This run uses the ASAP7 PDK with modified .lib files. The gates' delay, capacitance and power values were changed, so the results differ from those of the original ASAP7. The other PDK files (.lef, .gds, wire RC) are unchanged.

**src/rtl/multiplier_seq_n_bit_v.sv**
```systemverilog
// Sequential shift-and-add multiplier, unsigned or two's-complement, with
// valid/ready handshakes on operands and product; one partial product per clock.
module multiplier_seq_n_bit_v #(
  parameter int WIDTH = 4
) (
  input  logic               i_clk,
  input  logic               i_rst,
  input  logic               i_valid,
  output logic               o_ready,
  input  logic               i_signed,
  input  logic [WIDTH-1:0]   i_a,
  input  logic [WIDTH-1:0]   i_b,
  output logic               o_valid,
  input  logic               i_ready,
  output logic [2*WIDTH-1:0] o_f
);
  localparam int CW = (WIDTH > 1) ? $clog2(WIDTH) : 1;

  typedef enum logic [1:0] {IDLE, CALC, DONE} state_t;

  state_t               state, state_nxt;
  logic [WIDTH-1:0]     mag_a, mag_b, abs_a, abs_b;
  logic                 neg;
  logic [2*WIDTH-1:0]   acc, addend, acc_nxt;
  logic [CW-1:0]        count;
  logic                 last;

  // Work on magnitudes; the sign is reapplied once at the end. The most-negative
  // operand maps to 2^(WIDTH-1), which still fits as an unsigned WIDTH-bit value.
  assign abs_a   = (i_signed && i_a[WIDTH-1]) ? (~i_a + 1'b1) : i_a;
  assign abs_b   = (i_signed && i_b[WIDTH-1]) ? (~i_b + 1'b1) : i_b;
  assign addend  = mag_b[count] ? ({{WIDTH{1'b0}}, mag_a} << count) : '0;
  assign acc_nxt = acc + addend;
  assign last    = (count == CW'(WIDTH - 1));

  always_comb begin
    state_nxt = state;
    o_ready   = 1'b0;
    o_valid   = 1'b0;
    unique case (state)
      IDLE: begin
        o_ready = 1'b1;
        if (i_valid) state_nxt = CALC;
      end
      CALC: if (last) state_nxt = DONE;
      DONE: begin
        o_valid = 1'b1;
        if (i_ready) state_nxt = IDLE;
      end
      default: state_nxt = IDLE;
    endcase
  end

  always_ff @(posedge i_clk) begin
    if (i_rst) begin
      state <= IDLE;
      mag_a <= '0;
      mag_b <= '0;
      neg   <= 1'b0;
      acc   <= '0;
      count <= '0;
      o_f   <= '0;
    end else begin
      state <= state_nxt;
      unique case (state)
        IDLE: if (i_valid) begin
          mag_a <= abs_a;
          mag_b <= abs_b;
          neg   <= i_signed & (i_a[WIDTH-1] ^ i_b[WIDTH-1]);
          acc   <= '0;
          count <= '0;
        end
        CALC: begin
          acc   <= acc_nxt;
          count <= count + 1'b1;
          if (last) o_f <= neg ? (~acc_nxt + 1'b1) : acc_nxt;
        end
        default: ;
      endcase
    end
  end
endmodule

```
**config.mk**
```make
export PLATFORM = asap7
export DESIGN_NAME = multiplier_seq_n_bit_v
export DESIGN_NICKNAME = d
export VERILOG_FILES = /design/src/rtl/multiplier_seq_n_bit_v.sv
export SDC_FILE = /design/constraint.sdc
export NUM_CORES = 1
export LEC_CHECK = 0
export ABC_AREA = 0
export BC_NLDM_LIB_FILES = /design/modified/asap7sc7p5t_AO_RVT_FF_nldm_211120.lib /design/modified/asap7sc7p5t_INVBUF_RVT_FF_nldm_220122.lib /design/modified/asap7sc7p5t_OA_RVT_FF_nldm_211120.lib /design/modified/asap7sc7p5t_SIMPLE_RVT_FF_nldm_211120.lib /design/modified/asap7sc7p5t_SEQ_RVT_FF_nldm_220123.lib
export BUFFER_PORTS_ARGS = -buffer_cell BUFx2_ASAP7_75t_R
export CAP_MARGIN = 5
export CORE_ASPECT_RATIO = 1.2
export CORE_UTILIZATION = 60
export CORNER = BC
export CTS_BUF_LIST = BUFx16f_ASAP7_75t_R
export CTS_CLUSTER_DIAMETER = 5
export DETAILED_ROUTE_END_ITERATION = 10
export PLACE_DENSITY = 0.83
export SYNTH_ARGS = -nofsm -noshare
export SYNTH_HDL_FRONTEND = slang
export SYNTH_SLANG_ARGS = --single-unit
```
**constraint.sdc**
```tcl
# times in ps, capacitances in fF
create_clock -name i_clk -period 710 [get_ports i_clk]
set_input_delay 35.5 -clock i_clk [delete_from_list [all_inputs] [get_ports i_clk]]
set_output_delay 35.5 -clock i_clk [all_outputs]
set_load 10 [all_outputs]
```
**asap7_excerpts/config.mk**
```make
# Some lines of asap7/config.mk
# A value set with ?= is a default, which the design's own settings replace.
export DONT_USE_CELLS          = *x1p*_ASAP7* *xp*_ASAP7*
export DONT_USE_CELLS          += SDF* ICG*
export MIN_ROUTING_LAYER       ?= M2
export MIN_CLK_ROUTING_LAYER   ?= M4
export MAX_ROUTING_LAYER       ?= M7
```
**asap7_excerpts/tech.lef**
```lef
# Some lines of asap7/lef/asap7_tech_1x_201209.lef
LAYER M2
  TYPE ROUTING ;
  DIRECTION HORIZONTAL ;
  WIDTH 0.018 ;
  PITCH 0.045 0.036 ;
END M2
LAYER M3
  TYPE ROUTING ;
  DIRECTION VERTICAL ;
  PITCH 0.036 ;
  WIDTH 0.018 ;
END M3
LAYER M4
  TYPE ROUTING ;
  DIRECTION HORIZONTAL ;
  PITCH 0.048 ;
  WIDTH 0.024 ;
END M4
LAYER M5
  TYPE ROUTING ;
  DIRECTION VERTICAL ;
  PITCH 0.048 ;
  WIDTH 0.024 ;
END M5
LAYER M6
  TYPE ROUTING ;
  DIRECTION HORIZONTAL ;
  PITCH 0.064 ;
  WIDTH 0.032 ;
END M6
LAYER M7
  TYPE ROUTING ;
  DIRECTION VERTICAL ;
  PITCH 0.064 ;
  WIDTH 0.032 ;
  TYPE ROUTING ;
  DIRECTION VERTICAL ;
END M7
# Some lines of asap7/lef/asap7sc7p5t_28_R_1x_220121a.lef
SITE asap7sc7p5t
  CLASS CORE ;
  SIZE 0.054 BY 0.270 ;
END asap7sc7p5t
```
**asap7_excerpts/setRC.tcl**
```tcl
# Some lines of asap7/setRC.tcl
# Resistance in kohm and capacitance in fF, per um of wire. Final timing uses extracted values instead.
set_layer_rc -layer M2 -resistance 4.62311E-02 -capacitance 1.84542E-01
set_layer_rc -layer M3 -resistance 3.63251E-02 -capacitance 1.53955E-01
set_layer_rc -layer M4 -resistance 2.03083E-02 -capacitance 1.89434E-01
set_layer_rc -layer M5 -resistance 1.93005E-02 -capacitance 1.71593E-01
set_layer_rc -layer M6 -resistance 1.18619E-02 -capacitance 1.76146E-01
set_layer_rc -layer M7 -resistance 1.25311E-02 -capacitance 1.47030E-01
set_wire_rc -signal -resistance 3.23151E-02 -capacitance 1.73323E-01
set_wire_rc -clock -resistance 5.13971E-02 -capacitance 1.44549E-01
```
**asap7_excerpts/modified/cells.lib**
```liberty
/* modified .lib: these are not the original PDK's values */
/* Excerpt of the modified library that the flow read. Cells: for some kinds of gate, the type with
   the most total area after synthesis of the first run. It also covers part of the worst setup path
   after layout of the first run. Delay tables are given for some arcs of that path, cut to the rows
   and columns near its slews and loads. Of an arc's conditions, only those that set its delay on
   the path are kept. Further tables are examples, with their first few index points only. All files
   have the units and conditions of the first. Everything else is left out. */
/* /design/modified/asap7sc7p5t_AO_RVT_FF_nldm_211120.lib (modified) */
library (asap7sc7p5t_AO_RVT_FF_nldm_211120) {
  delay_model : table_lookup;
  capacitive_load_unit (1,ff);
  leakage_power_unit : "1pW";
  time_unit : "1ps";
  voltage_unit : "1V";
  nom_voltage : 0.77;
  lu_table_template (delay_template_7x7_x1) {
    variable_1 : input_net_transition;
    variable_2 : total_output_net_capacitance;
  }
  cell (AO21x1_ASAP7_75t_R) {
    area : 0.08748;
    leakage_power () {
      value : 178.793;
    }
    pin (Y) {
      direction : output;
      function : "(A1 * A2) + (B)";
      timing () {
        related_pin : "A2";
        timing_sense : positive_unate;
        timing_type : combinational;
        cell_fall (delay_template_7x7_x1) {
          index_1 ("10, 20");
          index_2 ("0.72, 1.44, 2.88");
          values ( \
            "12.3627, 14.1574, 17.28", \
            "14.5174, 16.3373, 19.4866" \
          );
        }
      }
    }
    pin (A1) {
      direction : input;
      capacitance : 0.582808;
    }
    pin (A2) {
      direction : input;
      capacitance : 0.596123;
    }
    pin (B) {
      direction : input;
      capacitance : 0.596395;
    }
  }
}
/* /design/modified/asap7sc7p5t_INVBUF_RVT_FF_nldm_220122.lib (modified) */
library (asap7sc7p5t_INVBUF_RVT_FF_nldm_211120) {
  lu_table_template (delay_template_7x7_x1) {
    variable_1 : input_net_transition;
    variable_2 : total_output_net_capacitance;
  }
  cell (BUFx2_ASAP7_75t_R) {
    area : 0.0729;
    leakage_power () {
      value : 214.837;
    }
    pin (Y) {
      direction : output;
      function : "A";
      timing () {
        related_pin : "A";
        timing_sense : positive_unate;
        timing_type : combinational;
        cell_rise (delay_template_7x7_x1) {
          index_1 ("5, 10, 20");
          index_2 ("1.44, 2.88, 5.76");
          values ( \
            "12.833, 15.1458, 19.2469", \
            "14.375, 16.6819, 20.7855", \
            "17.1077, 19.4002, 23.4934" \
          );
        }
      }
    }
    pin (A) {
      direction : input;
      capacitance : 0.715532;
    }
  }
  cell (INVx1_ASAP7_75t_R) {
    area : 0.04374;
    leakage_power () {
      value : 53.8167;
    }
    pin (Y) {
      direction : output;
      function : "!A";
    }
    pin (A) {
      direction : input;
      capacitance : 0.670042;
    }
  }
  cell (INVx2_ASAP7_75t_R) {
    area : 0.05832;
    pin (Y) {
      direction : output;
      function : "!A";
      timing () {
        related_pin : "A";
        timing_sense : negative_unate;
        timing_type : combinational;
        cell_fall (delay_template_7x7_x1) {
          index_1 ("80, 160");
          index_2 ("11.52, 23.04");
          values ( \
            "45.6094, 68.156", \
            "58.7266, 89.0629" \
          );
        }
      }
    }
    pin (A) {
      direction : input;
      capacitance : 1.29404;
    }
  }
}
/* /design/modified/asap7sc7p5t_OA_RVT_FF_nldm_211120.lib (modified) */
library (asap7sc7p5t_OA_RVT_FF_nldm_211120) {
  lu_table_template (delay_template_7x7_x1) {
    variable_1 : input_net_transition;
    variable_2 : total_output_net_capacitance;
  }
  power_lut_template (power_template_7x7_x1) {
    variable_1 : input_transition_time;
    variable_2 : total_output_net_capacitance;
  }
  cell (OA211x2_ASAP7_75t_R) {
    area : 0.11664;
    leakage_power () {
      value : 258.195;
    }
    pin (Y) {
      direction : output;
      function : "(A1 * B * C) + (A2 * B * C)";
      internal_power () {
        related_pin : "C";
        when : "(!A1 * A2 * B)";
        rise_power (power_template_7x7_x1) {
          index_1 ("5, 10");
          index_2 ("1.44, 2.88, 5.76");
          values ( \
            "0.142704, 0.146434, 0.152176", \
            "0.141381, 0.144985, 0.150776" \
          );
        }
      }
    }
    pin (A1) {
      direction : input;
      capacitance : 0.638576;
    }
    pin (A2) {
      direction : input;
      capacitance : 0.673094;
    }
    pin (B) {
      direction : input;
      capacitance : 0.51568;
    }
    pin (C) {
      direction : input;
      capacitance : 0.527768;
    }
  }
  cell (OA22x2_ASAP7_75t_R) {
    area : 0.1458;
    pin (Y) {
      direction : output;
      function : "(A1 * B1) + (A1 * B2) + (A2 * B1) + (A2 * B2)";
      timing () {
        related_pin : "B1";
        timing_sense : positive_unate;
        timing_type : combinational;
        when : "(A1 * !A2 * !B2)";
        cell_fall (delay_template_7x7_x1) {
          index_1 ("5, 10");
          index_2 ("2.88, 5.76, 11.52");
          values ( \
            "30.2889, 36.4131, 46.9459", \
            "31.9276, 38.0519, 48.5761" \
          );
        }
      }
    }
    pin (A1) {
      direction : input;
      capacitance : 0.720761;
    }
    pin (A2) {
      direction : input;
      capacitance : 0.766517;
    }
    pin (B1) {
      direction : input;
      capacitance : 0.66458;
    }
    pin (B2) {
      direction : input;
      capacitance : 0.729483;
    }
  }
  cell (OA31x2_ASAP7_75t_R) {
    area : 0.2187;
    pin (Y) {
      direction : output;
      function : "(A1 * B1) + (A2 * B1) + (A3 * B1)";
      timing () {
        related_pin : "A2";
        timing_sense : positive_unate;
        timing_type : combinational;
        cell_fall (delay_template_7x7_x1) {
          index_1 ("10, 20");
          index_2 ("1.44, 2.88, 5.76");
          values ( \
            "25.6152, 29.1961, 35.1355", \
            "28.64, 32.2375, 38.1632" \
          );
        }
      }
    }
    pin (A1) {
      direction : input;
      capacitance : 1.15269;
    }
    pin (A2) {
      direction : input;
      capacitance : 1.15778;
    }
    pin (A3) {
      direction : input;
      capacitance : 1.36725;
    }
    pin (B1) {
      direction : input;
      capacitance : 0.656274;
    }
  }
}
/* /design/modified/asap7sc7p5t_SIMPLE_RVT_FF_nldm_211120.lib (modified) */
library (asap7sc7p5t_SIMPLE_RVT_FF_nldm_250407) {
  lu_table_template (delay_template_7x7) {
    variable_1 : input_net_transition;
    variable_2 : total_output_net_capacitance;
  }
  power_lut_template (power_template_7x7) {
    variable_1 : input_transition_time;
    variable_2 : total_output_net_capacitance;
  }
  cell (AND2x2_ASAP7_75t_R) {
    area : 0.08748;
    cell_leakage_power : 124.29;
    leakage_power () {
      value : 124.29;
    }
    pin (Y) {
      direction : output;
      function : "(A * B)";
      timing () {
        related_pin : "A";
        timing_sense : positive_unate;
        timing_type : combinational;
        cell_rise (delay_template_7x7) {
          index_1 ("5, 10, 20");
          index_2 ("1.44, 2.88, 5.76");
          values ( \
            "12.754, 14.9379, 18.7051", \
            "13.6053, 15.7871, 19.5493", \
            "15.1246, 17.318, 21.0913" \
          );
        }
      }
      internal_power () {
        related_pin : "B";
        rise_power (power_template_7x7) {
          index_1 ("5, 10");
          index_2 ("1.44, 2.88, 5.76");
          values ( \
            "0.311836, 0.322249, 0.332272", \
            "0.307121, 0.316223, 0.32726" \
          );
        }
      }
    }
    pin (A) {
      direction : input;
      capacitance : 0.565527;
    }
    pin (B) {
      direction : input;
      capacitance : 0.577011;
    }
  }
  cell (FAx1_ASAP7_75t_R) {
    area : 0.20412;
    cell_leakage_power : 324.309;
    leakage_power () {
      value : 324.309;
    }
    pin (CON) {
      direction : output;
      function : "(!A * !B) + (!A * !CI) + (!B * !CI)";
      timing () {
        related_pin : "A";
        timing_sense : negative_unate;
        timing_type : combinational;
        cell_rise (delay_template_7x7) {
          index_1 ("5, 10");
          index_2 ("0.72, 1.44, 2.88");
          values ( \
            "10.675, 13.5478, 19.2301", \
            "11.7043, 14.5867, 20.2858" \
          );
        }
      }
    }
    pin (SN) {
      direction : output;
      function : "(A * B * !CI) + (A * !B * CI) + (!A * B * CI) + (!A * !B * !CI)";
    }
    pin (A) {
      direction : input;
      capacitance : 1.77765;
    }
    pin (B) {
      direction : input;
      capacitance : 1.95052;
    }
    pin (CI) {
      direction : input;
      capacitance : 1.43662;
    }
  }
  cell (NAND2x1_ASAP7_75t_R) {
    area : 0.08748;
    cell_leakage_power : 138.013;
    leakage_power () {
      value : 138.013;
    }
    pin (Y) {
      direction : output;
      function : "(!A) + (!B)";
      timing () {
        related_pin : "A";
        timing_sense : negative_unate;
        timing_type : combinational;
        cell_rise (delay_template_7x7) {
          index_1 ("5, 10");
          index_2 ("0.72, 1.44");
          values ( \
            "7.057, 8.87905", \
            "8.54852, 10.3815" \
          );
        }
      }
    }
    pin (A) {
      direction : input;
      capacitance : 0.906343;
    }
    pin (B) {
      direction : input;
      capacitance : 0.907662;
    }
  }
  cell (NOR2x1_ASAP7_75t_R) {
    area : 0.08748;
    cell_leakage_power : 89.9109;
    leakage_power () {
      value : 89.9109;
    }
    pin (Y) {
      direction : output;
      function : "(!A * !B)";
      timing () {
        related_pin : "A";
        timing_sense : negative_unate;
        timing_type : combinational;
        cell_rise (delay_template_7x7) {
          index_1 ("5, 10, 20");
          index_2 ("0.72, 1.44");
          values ( \
            "6.10934, 7.81028", \
            "7.20671, 8.96194", \
            "8.62048, 10.7132" \
          );
        }
      }
    }
    pin (A) {
      direction : input;
      capacitance : 0.958707;
    }
    pin (B) {
      direction : input;
      capacitance : 0.971687;
    }
  }
  cell (OR3x1_ASAP7_75t_R) {
    area : 0.08748;
    cell_leakage_power : 157.262;
    leakage_power () {
      value : 157.262;
    }
    pin (Y) {
      direction : output;
      function : "(A) + (B) + (C)";
    }
    pin (A) {
      direction : input;
      capacitance : 0.790971;
    }
    pin (B) {
      direction : input;
      capacitance : 0.741956;
    }
    pin (C) {
      direction : input;
      capacitance : 0.781984;
    }
  }
  cell (OR4x1_ASAP7_75t_R) {
    area : 0.10206;
    pin (Y) {
      direction : output;
      function : "(A) + (B) + (C) + (D)";
      timing () {
        related_pin : "B";
        timing_sense : positive_unate;
        timing_type : combinational;
        cell_fall (delay_template_7x7) {
          index_1 ("5, 10, 20, 40");
          index_2 ("1.44, 2.88");
          values ( \
            "33.2758, 39.153", \
            "34.4516, 40.3279", \
            "37.1181, 42.9971", \
            "42.07, 48.038" \
          );
        }
      }
    }
    pin (A) {
      direction : input;
      capacitance : 0.794885;
    }
    pin (B) {
      direction : input;
      capacitance : 0.74251;
    }
    pin (C) {
      direction : input;
      capacitance : 0.740924;
    }
    pin (D) {
      direction : input;
      capacitance : 0.762836;
    }
  }
  cell (XNOR2x2_ASAP7_75t_R) {
    area : 0.16038;
    cell_leakage_power : 267.051;
    leakage_power () {
      value : 267.051;
    }
    pin (Y) {
      direction : output;
      function : "(A * B) + (!A * !B)";
      timing () {
        related_pin : "A";
        timing_sense : non_unate;
        timing_type : combinational;
        cell_rise (delay_template_7x7) {
          index_1 ("5, 10, 20");
          index_2 ("1.44, 2.88");
          values ( \
            "26.9559, 29.9035", \
            "28.4579, 31.4125", \
            "31.0868, 34.0376" \
          );
        }
      }
    }
    pin (A) {
      direction : input;
      capacitance : 1.28787;
    }
    pin (B) {
      direction : input;
      capacitance : 1.20706;
    }
  }
}
/* /design/modified/asap7sc7p5t_SEQ_RVT_FF_nldm_220123.lib (modified) */
library (asap7sc7p5t_SEQ_RVT_FF_nldm_220123) {
  lu_table_template (delay_template_7x7) {
    variable_1 : input_net_transition;
    variable_2 : total_output_net_capacitance;
  }
  power_lut_template (passive_power_template_7x1) {
    variable_1 : input_transition_time;
  }
  cell (DFFHQNx1_ASAP7_75t_R) {
    area : 0.2916;
    leakage_power () {
      value : 197.414;
    }
    pin (QN) {
      direction : output;
      function : "IQN";
      timing () {
        related_pin : "CLK";
        timing_sense : non_unate;
        timing_type : rising_edge;
        cell_rise (delay_template_7x7) {
          index_1 ("5, 10, 20");
          index_2 ("5.76, 11.52, 23.04");
          values ( \
            "57.8474, 75.7207, 109.776", \
            "59.5944, 77.4824, 111.525", \
            "62.4835, 80.3553, 114.408" \
          );
        }
      }
    }
    pin (CLK) {
      direction : input;
      capacitance : 0.53245;
      internal_power () {
        when : "(!D * !QN)";
        fall_power (passive_power_template_7x1) {
          index_1 ("5, 10, 20");
          values ( \
            "0.540154, 0.535794, 0.531913" \
          );
        }
      }
    }
    pin (D) {
      direction : input;
      capacitance : 0.633777;
    }
    ff (IQN,IQNN) {
      clocked_on : "CLK";
      next_state : "!D";
    }
  }
}
```
The following results are with the modified .lib, not the original.
==> Use of the excerpt's cells after synthesis of the first run <==
{ "synth_cells_by_type": {"columns": ["cell_type", "count", "area_um2"], "rows": [
  ["DFFHQNx1", 29, 8.456],
  ["OA211x2", 20, 2.333],
  ["AND2x2", 22, 1.925],
  ["AO21x1", 21, 1.837],
  ["XNOR2x2", 11, 1.764],
  ["NAND2x1", 15, 1.312],
  ["OR3x1", 13, 1.137],
  ["INVx1", 21, 0.919],
  ["BUFx2", 11, 0.802],
  ["NOR2x1", 6, 0.525],
  ["OA22x2", 3, 0.437],
  ["OA31x2", 1, 0.219],
  ["FAx1", 1, 0.204],
  ["OR4x1", 2, 0.204],
  ["INVx2", 2, 0.117],
  ["other types (18)", 64, 8.661],
  ["total", 242, 30.851]
]} }

==> Worst setup path after layout of the first run, arc by arc <==
Extracted parasitics: loads include the wires, and delays are computed at the effective capacitance, not at the whole load.
{ "layout_path_start": {"kind": "register -> register", "launch_clock_arrival_ps": 32.0} }
{ "layout_path_arcs": {"columns": ["cell_type", "pins", "edges", "wire_delay_in_ps", "in_slew_ps", "output_load_fF", "cell_delay_ps"], "rows": [
  ["DFFHQNx1", "CLK->QN", "rise->rise", 0.0, 7.2, 13.39, 81.5],
  ["INVx2", "A->Y", "rise->fall", 1.1, 99.2, 11.85, 49.1],
  ["OA211x2", "A1->Y", "fall->fall", 0.6, 65.8, 0.68, 45.7],
  ["AO21x2", "B->Y", "fall->fall", 0.1, 13.6, 4.75, 20.7],
  ["AO21x1", "A2->Y", "fall->fall", 0.6, 15.8, 0.72, 13.6],
  ["OA22x2", "B1->Y", "fall->fall", 0.1, 6.9, 4.07, 33.3],
  ["OA211x2", "C->Y", "fall->fall", 0.3, 23.3, 0.83, 45.3],
  ["OR4x1", "B->Y", "fall->fall", 0.1, 13.6, 2.50, 39.5],
  ["OA211x2", "C->Y", "fall->fall", 0.4, 24.5, 1.26, 47.1],
  ["OA31x2", "A2->Y", "fall->fall", 0.1, 15.1, 0.83, 25.6]
]} }
{ "layout_path_end": {"arrival_ps": 436.6, "t_required_ps": 736.0, "path_slack_ps": 299.3} }

The following results are with the modified .lib, not the original.
==> Implementation_results.wiki, run 1 <==
{| class="wikitable"
! Metric !! Value
|-
| Cell taking the most area after synthesis || DFFHQNx1_ASAP7_75t_R
|-
| Routability Congestion || 0.529
|-
| Most used DFF post-synth || DFFHQNx1_ASAP7_75t_R
|-
| Area share of fa/ha/maj cells after synthesis || 0.662%
|-
| Mapped Nets || 256
|-
| First DRT Iteration DRCs || 35
|-
| Synthesis-to-layout area growth || 13.7%
|-
| Setup violations, final || 0
|-
| Timing-limited maximum frequency || 2.44 GHz
|-
| P per Cell Area || 4780 nW/um^2
|-
| Die height || 9.85 um
|-
| Most frequent cells after synthesis || DFFHQNx1_ASAP7_75t_R (29), AND2x2_ASAP7_75t_R (22), AO21x1_ASAP7_75t_R (21), INVx1_ASAP7_75t_R (21), OA211x2_ASAP7_75t_R (20)
|-
| Max-slew headroom at the worst pin || 49.9%
|-
| CTS root buf || BUFx16f_ASAP7_75t_R
|-
| Final Skew || between 1.5 and 2 ps
|-
| Arrival time at the worst endpoint || 437 ps
|-
| Grt ovf || 0
|-
| GR Util All Layers || 8.78%
|-
| Total of buffers placed on input and output ports || 22
|-
| Share of the clock period used by the worst path after layout || 57.8%
|-
| Post-CTS Hold Buffers || 0
|-
| Total wirelength of the detailed-routed design || 557 um
|-
| Hold Crit Class || in2reg
|-
| Detailed-placement wirelength estimate || 416 um
|-
| Setup repair after global routing missed its margin || no
|-
| Via count normalized by instance count || 7.11
|-
| Number of hold violations in the final report || 0
|-
| CP required || 736 ps
|-
| Crit path largest cell delay || just over 80 ps
|-
| Worst Path Class, Setup || reg2reg
|-
| Final worst-path setup slack || around 300 ps
|-
| Most frequently used cell type in the post-synthesis netlist || DFFHQNx1_ASAP7_75t_R
|-
| Share of final-layout standard cells stronger than drive strength 1 || 42.1%
|-
| XOR/XNOR Fraction of Synth Area || 9.88%
|-
| Worst slack, placed || 300 ps
|-
| Gate power share || 15.6%
|-
| Largest fanout of any net on the critical path || 17
|-
| Static Leak || 0.0433 uW
|-
| Maximum ir drop on the vdd rail || 1.71 mV
|-
| ANT nets after route || 0
|-
| Compound-gate portion of the synthesized area || 32.9%
|-
| Synthesized area || 30.9 um^2
|-
| Synth async-reset ratio || 0%
|-
| Power Internal || approximately 120 uW
|-
| Clock tree from TritonCTS || done
|-
| Total iterations of the first detailed-routing run || 2
|-
| Syn Area/Cell || 0.127 um^2
|-
| Count of clock tree sinks || 29
|-
| CTS clk-pin slew, worst paths || 7 ps
|-
| Top-level port count || 23
|-
| DIE WIDTH || 8.55 um
|-
| Share of Yosys cell area claimed by the top area cell type || 27.4%
|-
| Maximum buffer depth of the clock tree || 2
|-
| Full die area || 84.2 um^2
|-
| Max Slew Vio Count || 0
|-
| Maximum number of pins on one net before global-route repair || 28
|-
| Synthesis Warnings || 1
|-
| Part of the power in registers || 31.5%
|-
| Switching fraction of total power || 30.9%
|-
| Relative contribution of the clock network to total power || 52.9%
|-
| CTS buffer count || 5
|-
| Sequential-to-total area share from yosys stat || 27.4%
|-
| Launching element type of the critical path || flop
|-
| Maximum capacitance violations || 0
|-
| Resize count post-CTS || 0
|-
| Highest-delay cell along the critical path || DFFHQNx1_ASAP7_75t_R
|-
| Tmin final || 411 ps
|-
| Share of synthesized cell area in and, or, nand and nor gates || 23.2%
|-
| Worst Setup End Kind || flop
|-
| CP cell instances || INVx2, OA211x2, AO21x2, AO21x1, OA22x2, OA211x2, OR4x1, OA211x2, OA31x2
|-
| Largest family of logic cells by synthesized area || compound AO/OA/AOI/OAI gates
|-
| Cells taking the most area after synthesis || DFFHQNx1_ASAP7_75t_R (27%), OA211x2_ASAP7_75t_R (7.6%), AND2x2_ASAP7_75t_R (6.2%), AO21x1_ASAP7_75t_R (6.0%), XNOR2x2_ASAP7_75t_R (5.7%)
|-
| Post-synthesis register bit count || 29
|-
| Via count of the first global-routing pass || 2110
|-
| Wire length of the first global-routing pass || about 940 um
|-
| Most repeated library cell on the critical path || OA211x2_ASAP7_75t_R
|-
| Via count || ~2300
|-
| Initial Util || 63.0%
|-
| WL/cell || 1.76 um
|-
| Clock latency reported for the late side of the worst-skew pair || 32 ps
|-
| Reg-to-reg slack, setup || 299 ps
|-
| Setup tns final || 0 ps
|-
| Core footprint || 49.0 um^2
|-
| Count of standard-cell rows || 28
|-
| Number of H-tree branching levels || 2
|-
| Post-layout net count || approximately 270
|-
| Number of antenna diodes || 0
|-
| Switching power of the nets || about 52 uW
|-
| Setup Buffers After CTS || 0
|-
| Worst Max-Slew Pin Slew || 160 ps
|-
| Number of distinct library cells after synthesis || 33
|-
| Syn Inst Count || 242
|-
| Remaining routing DRC violations || 0
|-
| Status || complete, no violations
|}
[final timing paths]
| kind | start | endpoint | cells past startpoint |
|---|---|---|---|
| min reg2reg | o_f[6] | o_f[6] | 2 |
| min | i_rst | state[1] | 2 |
| max reg2reg | count[0] | o_f[7] | 9 |
| max | count[0] | o_f[7] | 9 |
[layer usage]
| layer | vias up | track usage [%] | routed length, um |
|---|---|---|---|
| M1 | 907 | - | - |
| M2 | 1240 | 17.9 | 196 |
| M3 | 90 | 18.9 | 310 |
| M4 | 16 | 3.03 | 36 |
| M5 | 0 | 2.57 | 13 |
| M6 | 0 | 0 | 0 |
| M7 | - | 0 | 0 |
[area by class of cell]
cell class | count | area (um^2)
clock inverter | 3 | 0.175
multi-input combinational | 179 | 20.6
clock buffer | 5 | 1.60
tap | 56 | 1.63
inverter | 23 | 1.04
timing repair buffer | 22 | 1.60
sequential | 29 | 8.46
fill | 243 | 13.9
[cells by family (layout without fill, tap and decap cells)]
kind of cell	Yosys count	in the layout
simple gates	78	78
compound gates	81	81
fa+ha+maj	1	1
xor+xnor	19	19
buf+inv	34	53
flops	29	29
[per-stage QoR]
step	instances	cell area [um^2]	hold WS, ps	util [%]	power, uW
4_1_cts	317	35.1	10.6	71.6	168
3_3_place_gp	309	33.3	44.3	67.9	79.5
3_5_place_dp	309	33.3	44.7	67.9	79.7
5_1_grt	317	35.1	10.5	71.6	172
2_1_floorplan	242	30.9	28.5	-	75.2
6_report	317	35.1	10.6	71.6	168
[cells in the final DEF, fill, tap and decap left out, types with 4 or more instances in the layout]
cell                   n
AO32x1_ASAP7_75t_R     5
OR3x1_ASAP7_75t_R     13
AND3x1_ASAP7_75t_R     9
BUFx16f_ASAP7_75t_R    5
DFFHQNx1_ASAP7_75t_R  29
BUFx2_ASAP7_75t_R     22
AO211x2_ASAP7_75t_R    5
XNOR2x2_ASAP7_75t_R   11
AO21x1_ASAP7_75t_R    21
INVx1_ASAP7_75t_R     22
NOR2x1_ASAP7_75t_R     6
OAI22x1_ASAP7_75t_R    7
XOR2x2_ASAP7_75t_R     8
AND2x2_ASAP7_75t_R    22
OR2x2_ASAP7_75t_R      4
NAND2x1_ASAP7_75t_R   15
AO221x1_ASAP7_75t_R    5
OA211x2_ASAP7_75t_R   20
[worst max-delay path: cells and delay by family, from the launching register on]
kind,cells,cell delay (ps)
flops,1,81
simple gates,1,40
buf+inv,1,49
compound gates,7,231
[sequential cells by signal, indices dropped and copies added (netlist names)]
register and flops:
acc 8, state 2, mag_b 4, o_f 8
neg 1, mag_a 4, count 2
[power by group through the flow]
stage                     clock (uW)  sequential (uW)  combinational, uW
after floorplan                    0             52.2               23.1
after global placement             0             53.6               25.8
after detailed placement           0             53.7               26.0
after CTS                       89.1             52.8               26.1
after global routing            91.6             53.0               27.3
final                           88.6             52.8               26.2
(Power assumes the default switching activity.)
==> run 2: changes to the inputs <==
clock period = 425 ps   (was 710 ps; I/O delays follow)
The following results are with the modified .lib, not the original.
==> Implementation_results.wiki, run 2 (same netlist as run 1, synthesis figures left out) <==
{| class="wikitable"
! Metric !! Value
|-
| Total iterations of the first detailed-routing run || 4 (+2)
|-
| Setup violations, final || 0 (unchanged)
|-
| Maximum ir drop on the vdd rail || 3.20 mV (+87%)
|-
| Timing-limited maximum frequency || 2.63 GHz (+8.0%)
|-
| CTS root buf || BUFx16f_ASAP7_75t_R
|-
| Path length in cells of the critical path || 9 (unchanged)
|-
| Maximum buffer depth of the clock tree || 2 (unchanged)
|-
| Number of antenna diodes || 0 (unchanged)
|-
| Family with the most delay on the worst path || compound AO/OA/AOI/OAI gates
|-
| Setup tns final || 0 ps (unchanged)
|-
| Initial Util || 63.0% (unchanged)
|-
| Number of cells after detailed placement || 312 (+0.97%)
|-
| Total of buffers placed on input and output ports || 22 (unchanged)
|-
| Largest fanout of any net on the critical path || 13 (-4)
|-
| Detailed-placement wirelength estimate || 427 um (+2.7%)
|-
| Routability Congestion || 0.546 (+3.2%)
|-
| WL/cell || 1.76 um (about the same)
|-
| CTS clk-pin slew, worst paths || 8 ps (about the same)
|-
| Remaining routing DRC violations || 0 (unchanged)
|-
| Final Skew || 2.06 ps (+0.299 ps)
|-
| Switching fraction of total power || 30.9% (+0.042 points)
|-
| Wire length of the first global-routing pass || 914 um (-3.1%)
|-
| Startpoint of the most critical setup path || count[0]
|-
| Max-slew headroom at the worst pin || 48.8% (-1.1 points)
|-
| Highest-delay cell along the critical path || DFFHQNx1_ASAP7_75t_R
|-
| Top library cells by usage in the layout, fill and taps aside || DFFHQNx1_ASAP7_75t_R (29), BUFx2_ASAP7_75t_R (23), INVx1_ASAP7_75t_R (22), AND2x2_ASAP7_75t_R (22), AO21x1_ASAP7_75t_R (21)
|-
| Number of H-tree branching levels || 2 (unchanged)
|-
| Most repeated library cell on the critical path || OA211x2_ASAP7_75t_R
|-
| Setup repair after global routing missed its margin || no
|-
| Start of the worst register-to-register path || count[0]
|-
| Maximum number of pins on one net before global-route repair || 28 (unchanged)
|-
| Critical path buffer and inverter count || 1 (unchanged)
|-
| Hold Crit Class || in2reg
|-
| GR Util All Layers || 8.53% (-0.25 points)
|-
| First DRT Iteration DRCs || 46 (+31%)
|-
| Via count normalized by instance count || 7.04 (-0.94%)
|-
| Arrival time at the worst endpoint || 407 ps (-30 ps)
|-
| Cell count of the worst reg-to-reg path || 9 (unchanged)
|-
| Worst slack, placed || 42.2 ps (-257 ps)
|-
| Commonest non-fill, non-tap cell in the layout || DFFHQNx1_ASAP7_75t_R
|-
| Clock tree from TritonCTS || done
|-
| Post-layout net count || 278 (+1.5%)
|-
| CP required || 451 ps (-285 ps)
|-
| Clock latency reported for the late side of the worst-skew pair || 32 ps (about the same)
|-
| Gate power share || 16.4% (+0.8 points)
|-
| Capturing point of the worst reg2reg path || o_f[7]
|-
| Post-route insts no fill || 321 (+1.3%)
|-
| Grt ovf || 0 (unchanged)
|-
| Setup Buffers After CTS || 0 (unchanged)
|-
| Share of the clock period used by the worst path after layout || 89.5% (+32 points)
|-
| Top-level port count || 23 (unchanged)
|-
| Maximum capacitance violations || 0 (unchanged)
|-
| ANT nets after route || 0 (unchanged)
|-
| Switching power of the nets || 86.7 uW (+68%)
|-
| Reg-to-reg slack, setup || 45 ps (-255 ps)
|-
| Worst Setup End Kind || flop
|-
| Launching element type of the critical path || flop
|-
| Number of hold violations in the final report || 0 (unchanged)
|-
| Power Internal || 194 uW (+67%)
|-
| CP cell instances || INVx2, OR3x1, AO22x1, OA22x2, AO21x1, OA211x2, OR4x1, OA211x2, OA31x2
|-
| Part of the power in registers || 31.0% (-0.5 points)
|-
| Full die area || 84.2 um^2 (unchanged)
|-
| Crit path largest cell delay || 63 ps (-18 ps)
|-
| Via count of the first global-routing pass || 2102 (-0.38%)
|-
| Worst Path Class, Setup || reg2reg
|-
| Total wirelength of the detailed-routed design || 564 um (+1.3%)
|-
| DIE WIDTH || 8.55 um (unchanged)
|-
| P per Cell Area || 7930 nW/um^2 (+66%)
|-
| Via count || 2260 (+0.31%)
|-
| Tmin final || 380 ps (-30.3 ps)
|-
| Core footprint || 49.0 um^2 (unchanged)
|-
| Die height || 9.85 um (unchanged)
|-
| Worst Max-Slew Pin Slew || 164 ps (+3.65 ps)
|-
| Static Leak || 0.0444 uW (+2.5%)
|-
| Share of final-layout standard cells stronger than drive strength 1 || 43.0% (+0.87 points)
|-
| Power consumption || 281 uW (+67%)
|-
| Max Slew Vio Count || 0 (unchanged)
|-
| Worst setup path end || o_f[7]
|-
| CTS buffer count || 5 (unchanged)
|-
| Biggest registers after layout || acc x8, o_f x8
|-
| Worst hold slack after final layout || 7.96 ps (-2.67 ps)
|-
| Synthesis-to-layout area growth || 14.7%
|-
| Status || complete, no violations
|-
| Final worst-path setup slack || 44.7 ps (-255 ps)
|-
| Count of clock tree sinks || 29 (unchanged)
|-
| Relative contribution of the clock network to total power || 52.6% (-0.3 points)
|-
| Count of standard-cell rows || 28 (unchanged)
|}
-- run 2: changes by cell type in the layout (fill, tap and decap cells not counted) --
cell and delta:
INVx2_ASAP7_75t_R +1, BUFx3_ASAP7_75t_R +3, INVx3_ASAP7_75t_R -1, BUFx2_ASAP7_75t_R +1
-- run 2: timing repair --
item,4_1_cts,5_1_grt
hold endpoints to repair,1,0
hold buffers,1,0
resized for setup,0,0
-- run 2: area by class of cell --
class                   count  area (um^2)
clock inverters             3        0.160
well taps                  56         1.63
multi-input cells         179         20.6
repair buffers             26         1.94
clock buffers               5         1.60
inverters                  23         1.04
fillers                   253         13.6
flip-flops and latches     29         8.46
-- run 2: metal layers --
metal	wire length, um	up-vias	global-route usage (%)
M6	0	0	0
M7	0	-	0
M5	14	0	2.37
M1	-	915	-
M4	40	17	3.19
M2	194	1237	16.6
M3	316	91	18.9
-- run 2: stage by stage --
stage | utilization, % | instance area [um^2]
global route | 72.2 | 35.4
CTS | 72.2 | 35.4
detailed placement | 68.5 | 33.5
floorplan | - | 30.9
finish | 72.2 | 35.4
global placement | 68.5 | 33.5
-- run 2: how the worst min path moves through the flow --
stage,startpoint,endpoint,cells after the start
2_1_floorplan,i_rst,state[1],1
3_3_place_gp,i_rst,state[1],2
3_5_place_dp,i_rst,state[1],2
4_1_cts,i_rst,state[1],3
5_1_grt,i_ready,state[1],3
6_report,i_ready,state[1],3
-- run 2: power by group through the flow --
stage,clock network (uW),logic (uW),registers (uW)
after global placement,0,45.1,88.3
after detailed placement,0,45.6,88.5
after global routing,151,47.8,87.2
after floorplan,0,38.5,87.1
final,148,45.9,87.0
after CTS,148,45.8,87.0
-- run 2: worst reg2reg max path, stage by stage, from the launching register on --
cell and delay, ps:
DFFHQNx1_ASAP7_75t_R 63, INVx2_ASAP7_75t_R 40, OR3x1_ASAP7_75t_R 38, AO22x1_ASAP7_75t_R 26, OA22x2_ASAP7_75t_R 32, AO21x1_ASAP7_75t_R 21, OA211x2_ASAP7_75t_R 42, OR4x1_ASAP7_75t_R 39
OA211x2_ASAP7_75t_R 47, OA31x2_ASAP7_75t_R 26
==> run 3: changes to the inputs <==
CORE_ASPECT_RATIO = default   (was 1.2)
The following results are with the modified .lib, not the original.
==> Implementation_results.wiki, run 3 (same netlist as run 1, synthesis figures left out) <==
{| class="wikitable"
! Metric !! Value
|-
| Detailed-placement wirelength estimate || 422 um (-1.2%)
|-
| DIE WIDTH || 9.17 um (+7.3%)
|-
| Worst Path Class, Setup || reg2reg
|-
| Filler Cell Count || 274 (+8.3%)
|-
| Clock tree from TritonCTS || done
|-
| Switching power of the nets || 83.5 uW (-3.6%)
|-
| First DRT Iteration DRCs || 74 (+61%)
|-
| Synthesis-to-layout area growth || 14.1%
|-
| ANT nets after route || 0 (unchanged)
|-
| P per Cell Area || 7870 nW/um^2 (-0.79%)
|-
| Resize count post-CTS || 0 (unchanged)
|-
| Static Leak || 0.0443 uW (-0.12%)
|-
| Relative contribution of the clock network to total power || 51.9% (-0.7 points)
|-
| Maximum buffer depth of the clock tree || 2 (unchanged)
|-
| Setup Buffers After CTS || 0 (unchanged)
|-
| Count of clock tree sinks || 29 (unchanged)
|-
| Number of antenna diodes || 0 (unchanged)
|-
| Die height || 9.17 um (-6.9%)
|-
| WL/cell || 1.80 um (+2.5%)
|-
| Via count of the first global-routing pass || 2133 (+1.5%)
|-
| Setup tns final || 0 ps (unchanged)
|-
| Top-level port count || 23 (unchanged)
|-
| CTS root buf || BUFx16f_ASAP7_75t_R
|-
| Status || complete, no violations
|-
| Hold Crit Class || in2reg
|-
| Switching fraction of total power || 30.2% (-0.73 points)
|-
| Worst Setup End Kind || flop
|-
| Hold wc startpoint || i_ready
|-
| Biggest registers after layout || acc x8, o_f x8
|-
| Full die area || 84.1 um^2 (-0.13%)
|-
| Routability Congestion || 0.509 (-6.7%)
|-
| Maximum number of pins on one net before global-route repair || 28 (unchanged)
|-
| Max-slew headroom at the worst pin || 50.1% (+1.3 points)
|-
| Cell count of the worst reg-to-reg path || 9 (unchanged)
|-
| Via count || 2326 (+2.9%)
|-
| Power Internal || 193 uW (-0.23%)
|-
| CP required || 451 ps (about the same)
|-
| Maximum capacitance violations || 0 (unchanged)
|-
| Register area || 8.46 um^2 (unchanged)
|-
| WHS Path Cells || 3 (unchanged)
|-
| Total of buffers placed on input and output ports || 22 (unchanged)
|-
| Setup violations, final || 0 (unchanged)
|-
| Area used by multi-input combinational logic || 20.6 um^2 (unchanged)
|-
| Part of the power in registers || 31.6% (+0.6 points)
|-
| Gate power share || 16.5% (about the same)
|-
| Grt ovf || 0 (unchanged)
|-
| GR Util All Layers || 8.50% (-0.027 points)
|-
| CTS buffer count || 5 (unchanged)
|-
| Largest fanout of any net on the critical path || 13 (unchanged)
|-
| Commonest non-fill, non-tap cell in the layout || DFFHQNx1_ASAP7_75t_R
|-
| Initial Util || 61.7% (-1.3 points)
|-
| Total iterations of the first detailed-routing run || 4 (unchanged)
|-
| Final Skew || 2.15 ps (+0.0885 ps)
|-
| Arrival time at the worst endpoint || 421 ps (+14 ps)
|-
| Maximum ir drop on the vdd rail || 2.56 mV (-20%)
|-
| Final worst-path setup slack || 29.7 ps (-14.9 ps)
|-
| Tmin final || 395 ps (+14.9 ps)
|-
| Clock latency reported for the late side of the worst-skew pair || 33 ps (about the same)
|-
| Share of final-layout standard cells stronger than drive strength 1 || 42.8% (-0.22 points)
|-
| Wire length of the first global-routing pass || 957 um (+4.7%)
|-
| Total wirelength of the detailed-routed design || 569 um (+0.89%)
|-
| Remaining routing DRC violations || 0 (unchanged)
|-
| Timing-limited maximum frequency || 2.53 GHz (-3.8%)
|-
| Top library cells by usage in the layout, fill and taps aside || DFFHQNx1_ASAP7_75t_R (29), BUFx2_ASAP7_75t_R (23), INVx1_ASAP7_75t_R (22), AND2x2_ASAP7_75t_R (22), AO21x1_ASAP7_75t_R (21)
|-
| Startpoint of the most critical setup path || count[0]
|-
| Worst Max-Slew Pin Slew || 160 ps (-4.17 ps)
|-
| CTS clk-pin slew, worst paths || 8 ps (about the same)
|-
| Launching element type of the critical path || flop
|-
| Core footprint || 50.0 um^2 (+2.1%)
|-
| Number of H-tree branching levels || 2 (unchanged)
|-
| Worst slack, placed || 30.6 ps (-11.6 ps)
|-
| Share of the clock period used by the worst path after layout || 93.0% (+3.5 points)
|-
| Max Slew Vio Count || 0 (unchanged)
|-
| Setup repair after global routing missed its margin || no
|-
| Start of the worst register-to-register path || count[0]
|-
| Count of standard-cell rows || 26 (-7.1%)
|-
| Number of hold violations in the final report || 0 (unchanged)
|-
| Post-layout net count || 278 (unchanged)
|-
| Via count normalized by instance count || 7.36 (+4.5%)
|}
==> run 3: stage by stage <==
stage	cell area [um^2]	std cells	hold WS, ps	power [uW]	util [%]
2_1_floorplan	30.9	242	14.3	126	-
3_3_place_gp	33.4	308	29.9	133	66.8
3_5_place_dp	33.4	308	30.4	134	66.8
6_report	35.2	316	7.50	277	70.4
4_1_cts	35.2	316	7.77	277	70.4
5_1_grt	35.2	316	8.81	284	70.4
==> run 3: path summary, 6_finish.rpt <==
path	end	slack, ps
max reg2reg	o_f[7]	30
min reg2reg	o_f[6]	49
max	o_f[7]	30
min	state[1]	8
==> run 3: repair_timing <==
action,4_1_cts,5_1_grt
hold buffers,1,0
hold endpoints to repair,1,0
setup endpoints to repair,0,0
==> run 3: critical path, stage by stage (launching register included) <==
cell and delay (ps):
DFFHQNx1_ASAP7_75t_R 68, INVx2_ASAP7_75t_R 43, OR3x1_ASAP7_75t_R 38, AO22x1_ASAP7_75t_R 26
OA22x2_ASAP7_75t_R 32, AO21x1_ASAP7_75t_R 21, OA211x2_ASAP7_75t_R 41, OR4x1_ASAP7_75t_R 41
OA211x2_ASAP7_75t_R 48, OA31x2_ASAP7_75t_R 25
==> run 3: final cells by class <==
type	instances	area share [%]
inverters	23	2.94
clock buffers	5	4.55
repair buffers	26	5.51
well taps	52	4.31
multi-input cells	179	58.4
flip-flops and latches	29	24.0
clock inverters	2	0.290
==> run 3: power groups by stage <==
stage / logic, uW / clock network, uW / registers (uW)
2_1_floorplan: 38.5 / 0 / 87.1
3_3_place_gp: 44.5 / 0 / 88.8
3_5_place_dp: 44.9 / 0 / 89.0
4_1_cts: 45.4 / 145 / 87.5
5_1_grt: 47.7 / 148 / 87.7
6_report: 45.6 / 144 / 87.6
==> run 3: per-layer routing <==
metal	vias to the layer above	track usage, %	routed length [um]
M7	-	0	0
M6	0	0	0
M5	0	2.95	19
M4	22	1.96	38
M3	104	16.8	280
M2	1286	19.4	231
M1	914	-	-
